===== src/rtl/sc_if.sv =====
// Handshake bundle for the sc counter: enable in, count and status out.
interface sc_if #(
  parameter int WIDTH = 4
);
  logic             en;
  logic [WIDTH-1:0] r_reg;
  logic             max_tick;
  logic             wrap;

  modport master (output en, input r_reg, max_tick, wrap);
  modport slave  (input en, output r_reg, max_tick, wrap);
endinterface


===== src/rtl/sc.sv =====
// Enable-gated modulus up-counter with terminal-count and one-cycle wrap status.
module sc #(
  parameter int              WIDTH = 4,
  parameter longint unsigned MOD   = 16,
  parameter longint unsigned INIT  = 0
) (
  input  logic clk,
  input  logic reset,
  sc_if.slave  bus
);

  if (WIDTH < 1 || WIDTH > 32 || MOD < 2 || MOD > (64'd1 << WIDTH) || INIT >= MOD) begin : g_cfg_err
    $error("sc: illegal configuration WIDTH=%0d MOD=%0d INIT=%0d", WIDTH, MOD, INIT);
  end

  localparam logic [WIDTH-1:0] MAX_VAL  = WIDTH'(MOD - 64'd1);
  localparam logic [WIDTH-1:0] INIT_VAL = WIDTH'(INIT);

  logic [WIDTH-1:0] count_q, count_d;
  logic             wrap_q, wrap_d;
  logic [WIDTH:0]   count_inc;
  logic             at_max;

  assign at_max    = (count_q == MAX_VAL);
  assign count_inc = {1'b0, count_q} + {{WIDTH{1'b0}}, 1'b1};

  // The carry out only fires from all-ones, which is the terminal count when MOD = 2^WIDTH.
  always_comb begin
    count_d = count_q;
    wrap_d  = 1'b0;
    if (bus.en) begin
      if (at_max || count_inc[WIDTH]) begin
        count_d = '0;
        wrap_d  = 1'b1;
      end else begin
        count_d = count_inc[WIDTH-1:0];
      end
    end
  end

  always_ff @(posedge clk or negedge reset) begin
    if (!reset) begin
      count_q <= INIT_VAL;
      wrap_q  <= 1'b0;
    end else begin
      count_q <= count_d;
      wrap_q  <= wrap_d;
    end
  end

  assign bus.r_reg    = count_q;
  assign bus.wrap     = wrap_q;
  assign bus.max_tick = at_max;

endmodule


===== src/flat_wrapper.sv =====
// flat-port wrapper written by rule: the top's interface ports become plain ports
module sc_flat 
#(
  parameter int              WIDTH = 4,
  parameter longint unsigned MOD   = 16,
  parameter longint unsigned INIT  = 0
)
  (clk, reset, bus_en, bus_r_reg, bus_max_tick, bus_wrap);
  sc_if #(.WIDTH(WIDTH)) bus_i ();
  input  logic clk;
  input  logic reset;
  input wire logic [$bits(bus_i.en)-1:0] bus_en;
  output wire logic [$bits(bus_i.r_reg)-1:0] bus_r_reg;
  output wire logic [$bits(bus_i.max_tick)-1:0] bus_max_tick;
  output wire logic [$bits(bus_i.wrap)-1:0] bus_wrap;
  assign bus_i.en = bus_en;
  assign bus_r_reg = bus_i.r_reg;
  assign bus_max_tick = bus_i.max_tick;
  assign bus_wrap = bus_i.wrap;
  sc #(.WIDTH(WIDTH), .MOD(MOD), .INIT(INIT)) u_core (.clk(clk), .reset(reset), .bus(bus_i));
endmodule

===== config.mk =====
export PLATFORM = asap7
export DESIGN_NAME = sc_flat
export DESIGN_NICKNAME = d
export VERILOG_FILES = /design/src/rtl/sc_if.sv /design/src/rtl/sc.sv /design/src/flat_wrapper.sv
export SDC_FILE = /design/constraint.sdc
export NUM_CORES = 1
export LEC_CHECK = 0
export ABC_AREA = 0
export BUFFER_PORTS_ARGS = -buffer_cell BUFx3_ASAP7_75t_R
export CORE_AREA = 1 1 5.1 5.3
export CORNER = WC
export DETAILED_ROUTE_END_ITERATION = 10
export DIE_AREA = 0 0 6.1 6.3
export GPL_ROUTABILITY_DRIVEN = 0
export SLEW_MARGIN = 20
export SYNTH_ARGS = -nofsm -noshare
export SYNTH_HDL_FRONTEND = slang
export SYNTH_SLANG_ARGS = --single-unit

===== constraint.sdc =====
# times in ps, capacitances in fF
create_clock -name clk -period 288 [get_ports clk]
set_clock_uncertainty 15 [all_clocks]
set_input_delay 28.8 -clock clk [delete_from_list [all_inputs] [get_ports clk]]
set_output_delay 28.8 -clock clk [all_outputs]
set_load 2 [all_outputs]

==> impl_metrics.json, run 1 <==
{
  "status": "finished, violations left",
  "violations": "setup timing",
  "grt_pass1_vias": 269,
  "cts.sinks": 5,
  "m3WireLength_um": 22,
  "rsz0062_at_grt": "yes",
  "grt.overflow.total": 0,
  "slew_headroom_pct": 86.2,
  "tightest_slew_ps": 44.2,
  "cts_buffers": 3,
  "drc": 0,
  "hp-class": "in2async",
  "syn_area_per_cell_um2": 0.153,
  "fill_cells": 91,
  "dr_wl_m4_um": 8,
  "largest_reg_flops": 4,
  "io_pins": 9,
  "fin_crit_sh_pct": 103,
  "finalSetupTns_ps": -9.39,
  "max_stage_delay_ps": 93,
  "die_area_um2": 38.4,
  "hold_viol": 0,
  "place_inst": 65,
  "die_x_um": 6.10,
  "core_area_um2": 16.4,
  "slew_violations": 0,
  "end_kind": "output pin",
  "grt_usage_pct": 2.56,
  "num_vias": 259,
  "h-tree-depth": 1,
  "placed_cell_area_um2": 5.19,
  "cp-start-kind": "register",
  "path_cells": "OR4x1 -> INVx1 -> BUFx3",
  "start_util_pct": 20.5,
  "slowest_stage": "DFFASRHQNx1",
  "ys_seq_area_share_pct": 56.3,
  "drt_iter0_drc": 9,
  "n_antenna_cell": 0,
  "period_minus_slack_ps": 297,
  "dr.pass1.iters": 2,
  "mostFrequentLayoutCell": "BUFx2",
  "p_leak_uw": 0.0551,
  "fin_nets": 51,
  "worst-setup-path-type": "reg2out",
  "syn_to_final_growth_pct": 81.0,
  "routed_wl_um": 63,
  "final_cells": 77,
  "ant_nets": 0,
  "rows": 15,
  "ys_ff_latch": 5,
  "cts_tree": "built",
  "routed_via_density": 3.36,
  "cellPowerDensity_mw_per_mm2": 16900,
  "yosys_warnings": 1,
  "drive_gt1_share_pct": 59.6,
  "cts_buffer_depth": 2,
  "wl_per_cell_um": 0.818,
  "die_h_um": 6.30,
  "clk_latency_ps": 53,
  "grt_max_degree": 6,
  "synth_cell_type_count": 10,
  "crit_arrival_ps": 254,
  "rrSetupSlack_ps": 10,
  "synthCells": 22,
  "cap_viol_max_count": 0,
  "critPathRequiredTime_ps": 244,
  "ir_drop_uv": 2540,
  "syn_area_um2": 3.37,
  "root_buffer": "BUFx2",
  "cts.clk_slew.worst_paths_ps": 19,
  "fin_area_um2": 6.09,
  "port-buffer-count": 8,
  "setup_ws_ps": -9.39,
  "final_cell_mix": "13 x BUFx2, 8 x BUFx3, 5 x DFFASRHQNx1, 5 x TIEHIx1, 4 x INVx2",
  "dp_hpwl_um": 46.4,
  "setup_violations": 1,
  "final_core_util_pct": 37.2,
  "cp_max_fo": 2,
  "grt_pass1_wl_um": 109,
  "drt-m2-wl_um": 26,
  "max_freq_ghz": 3.36
}
[metal layers]
layer  global-route usage [%]  up-vias  share of wire [%]
M7                          0        -                  0
M6                          0        0                  0
M5                       3.48        0                9.5
M4                       1.26        5                 13
M3                       3.42       14                 35
M2                       4.95      134                 41
M1                          -      106                  -
[worst max-delay path, delay by kind of cell (launching register included)]
| kind | cells | cell delay (ps) |
|---|---|---|
| buffers and inverters | 2 | 43 |
| and+or+nand+nor | 1 | 64 |
| DFF | 1 | 93 |
[metrics by stage]
stage               setup WS, ps  power [µW]  hold WS, ps
global placement            19.2        76.9         8.56
CTS                        -9.57         103         1.75
floorplan                   7.92        59.9        -14.4
detailed placement          18.9        77.1         8.72
finish                     -9.39         103         19.8
global route               -18.7         108         19.7
[synthesized netlist by cell type, drive strengths merged]
cell,n,area share [%]
INV,7,10
DFFASRHQN,5,56
XNOR2,3,15
NOR2,2,5.2
OR4,2,6.1
AND3,1,2.6
OA21,1,3.0
TIEHI,1,1.3
[final timing paths]
path,start,end,depth (start not counted)
max in group asynchronous,reset,u_core.bus.r_reg[3]$_DFFE_PN0P_,4
max,u_core.bus.r_reg[0]$_DFFE_PN0P_,bus_max_tick,3
max reg2reg,u_core.bus.r_reg[2]$_DFFE_PN0P_,u_core.bus.r_reg[3]$_DFFE_PN0P_,3
min in group clk,bus_en,u_core.bus.r_reg[0]$_DFFE_PN0P_,3
min reg2reg,u_core.bus.r_reg[3]$_DFFE_PN0P_,u_core.bus.wrap$_DFF_PN0_,2
min,reset,u_core.bus.r_reg[0]$_DFFE_PN0P_,4
[power breakdown]
| group | switching [µW] | internal [µW] | leakage [µW] |
|---|---|---|---|
| Combinational | 25.8 | 29.2 | 0.0393 |
| Clock | 6.85 | 10.8 | 0.00377 |
| Sequential | 3.60 | 26.7 | 0.0120 |
[layout make-up]
class                   count  area, µm²  area share, %
multi-input cells           9       1.09           17.9
clock buffers               4      0.292           4.78
well taps                  30      0.875           14.4
inverters                   7      0.365           5.98
repair buffers             17       1.36           22.2
tie cells                   5      0.219           3.59
flip-flops and latches      5       1.90           31.1
[kinds of logic after synthesis]
group / Yosys count / synth area share, %
AOI/OAI and AO/OA: 1 / 3.03
and+or+nand+nor: 5 / 13.9
other: 1 / 1.30
xor gates and xnor gates: 3 / 15.2
DFF: 5 / 56.3
buffers and inverters: 7 / 10.4
[timing repair]
item / in CTS / in global routing
hold endpoints to repair: 5 / 1
setup buffers: 4 / 0
setup endpoints to repair: 1 / 4
resized for setup: 0 / 2
hold buffers: 3 / 1
(Power assumes the default switching activity.)
==> inputs of run 2 (changes only) <==
--- a/config.mk
+++ b/config.mk
@@ -9,2 +9,3 @@
 export BUFFER_PORTS_ARGS = -buffer_cell BUFx3_ASAP7_75t_R
+export CAP_MARGIN = 20
 export CORE_AREA = 1 1 5.1 5.3
==> constraint.sdc (replaced) <==
# times in ps, capacitances in fF
create_clock -name clk -period 288 [get_ports clk]
set_clock_uncertainty 15 [all_clocks]
set_input_delay 57.6 -clock clk [delete_from_list [all_inputs] [get_ports clk]]
set_output_delay 57.6 -clock clk [all_outputs]
set_load 2 [all_outputs]
==> run 2 against run 1 <==
Against the previous run: the flow still finishes with violations (setup timing); wire length shrank 4.8%; register-to-register slack lost 5 ps; cell area grew 6.5%; clock power down 5%; largest power group unchanged; hold slack lost 16 ps; global-route usage shrank 0.17 points; critical path depth is the same; cell count up 2.6%; setup slack worse by 25 ps; highest routed layer unchanged; largest cell class unchanged; utilization rose by 2.4 points; flip-flop and latch count is the same; die area unchanged.
==> impl_metrics.json, run 2 (synthesis results as in run 1) <==
{
  "n_antenna_cell": 0,
  "wl_per_cell_um": 0.759,
  "setup_violations": 5,
  "syn_to_final_growth_pct": 92.6,
  "tightest_slew_ps": 44.9,
  "setup_ws_ps": -34.4,
  "routed_wl_um": 60,
  "hp-class": "in2async",
  "rr_startpoint": "u_core.bus.r_reg[1]$_DFFE_PN0P_",
  "dr.pass1.iters": 1,
  "totalPowerFinal_uw": 120,
  "r2r_cells": 4,
  "num_vias": 274,
  "die_area_um2": 38.4,
  "grt_pass1_vias": 284,
  "largest_reg_flops": 4,
  "cts_tree": "built",
  "ir_drop_uv": 3480,
  "cellPowerDensity_mw_per_mm2": 18500,
  "crit_arrival_ps": 250,
  "placed_cell_area_um2": 5.48,
  "r2r_end": "u_core.bus.r_reg[2]$_DFFE_PN0P_",
  "ant_nets": 0,
  "io_pins": 9,
  "end_kind": "output pin",
  "fin_nets": 53,
  "cts.sinks": 5,
  "cts_buffer_depth": 2,
  "port-buffer-count": 8,
  "slew_headroom_pct": 86.0,
  "final_cell_mix": "12 x BUFx2, 8 x BUFx3, 5 x DFFASRHQNx1, 5 x TIEHIx1",
  "dpl_worst_slack_ps": 5.86,
  "slew_violations": 0,
  "period_minus_slack_ps": 322,
  "max_freq_ghz": 3.10,
  "rows": 15,
  "cts.clk_slew.worst_paths_ps": 18,
  "status": "finished, violations left",
  "hold_viol": 0,
  "clk_latency_ps": 51,
  "cp-start-kind": "register",
  "cp_max_fo": 2,
  "dp_hpwl_um": 47.3,
  "root_buffer": "BUFx2",
  "fin_crit_sh_pct": 112,
  "worst-setup-path-type": "reg2out",
  "drc": 0,
  "rrSetupSlack_ps": 5,
  "die_h_um": 6.30,
  "grt_pass1_wl_um": 107,
  "start_util_pct": 20.5,
  "fill_cells": 88,
  "fin_area_um2": 6.49,
  "violations": "setup timing",
  "drive_gt1_share_pct": 61.2,
  "grt_max_degree": 6,
  "cap_viol_max_count": 0,
  "die_x_um": 6.10,
  "core_area_um2": 16.4,
  "slowest_stage": "DFFASRHQNx1",
  "finalSetupTns_ps": -63.9,
  "crit_path_start": "u_core.bus.r_reg[2]$_DFFE_PN0P_",
  "drt_iter0_drc": 0,
  "max_stage_delay_ps": 93,
  "rsz0062_at_grt": "yes",
  "cts_buffers": 3,
  "routed_via_density": 3.47,
  "h-tree-depth": 1,
  "path_cells": "OR4x1 -> INVx1 -> BUFx3",
  "p_leak_uw": 0.0630,
  "mostFrequentLayoutCell": "BUFx2",
  "critPathRequiredTime_ps": 215,
  "grt_usage_pct": 2.39,
  "grt.overflow.total": 0
}
[run 2: area by class of cell]
type | count | area (µm²) | area share (%)
clock buffer | 4 | 0.292 | 4.49
inverter | 7 | 0.408 | 6.29
multi-input combinational | 9 | 1.08 | 16.6
sequential | 5 | 1.90 | 29.2
tap | 30 | 0.875 | 13.5
tie | 5 | 0.219 | 3.37
timing repair buffer | 19 | 1.72 | 26.5
[run 2: metrics by stage]
step,hold slack (ps),utilization [%],cells
5_1_grt,2.21,39.6,79
4_1_cts,2.83,38.7,77
2_1_floorplan,14.4,-,26
6_report,3.36,39.6,79
3_5_place_dp,36.9,33.4,68
3_3_place_gp,36.7,33.4,68
[run 2: power breakdown]
group          internal [µW]  switching [µW]
logic                   42.5            29.8
registers               26.7            3.75
clock network           10.8            6.12
[run 2: what timing repair did]
action	4_1_cts	5_1_grt
resized for setup	9	0
hold buffers	1	0
setup endpoints to repair	5	6
pin swaps	1	0
setup buffers	5	2
endpoints found under the hold margin	5	0
[run 2: worst max-delay path by stage]
stage                                           end  slack [ps]
floorplan           u_core.bus.r_reg[2]$_DFFE_PN0P_           8
global route                           bus_max_tick         -43
finish                                 bus_max_tick         -34
detailed placement  u_core.bus.r_reg[2]$_DFFE_PN0P_           6
CTS                                    bus_max_tick         -35
global placement    u_core.bus.r_reg[2]$_DFFE_PN0P_           6
[run 2: critical path, delay by kind of cell, from the launching register on]
family	cells	cell delay [ps]
DFF	1	93
and+or+nand+nor	1	62
buffers and inverters	2	43
[run 2: layer usage]
layer	wire, µm	share of wire (%)	track usage [%]	vias up
M1	-	-	-	109
M2	20	33	3.93	144
M3	24	40	3.58	16
M4	10	17	1.83	5
M5	5	8.3	2.83	0
M6	0	0	0	0
M7	0	0	0	-
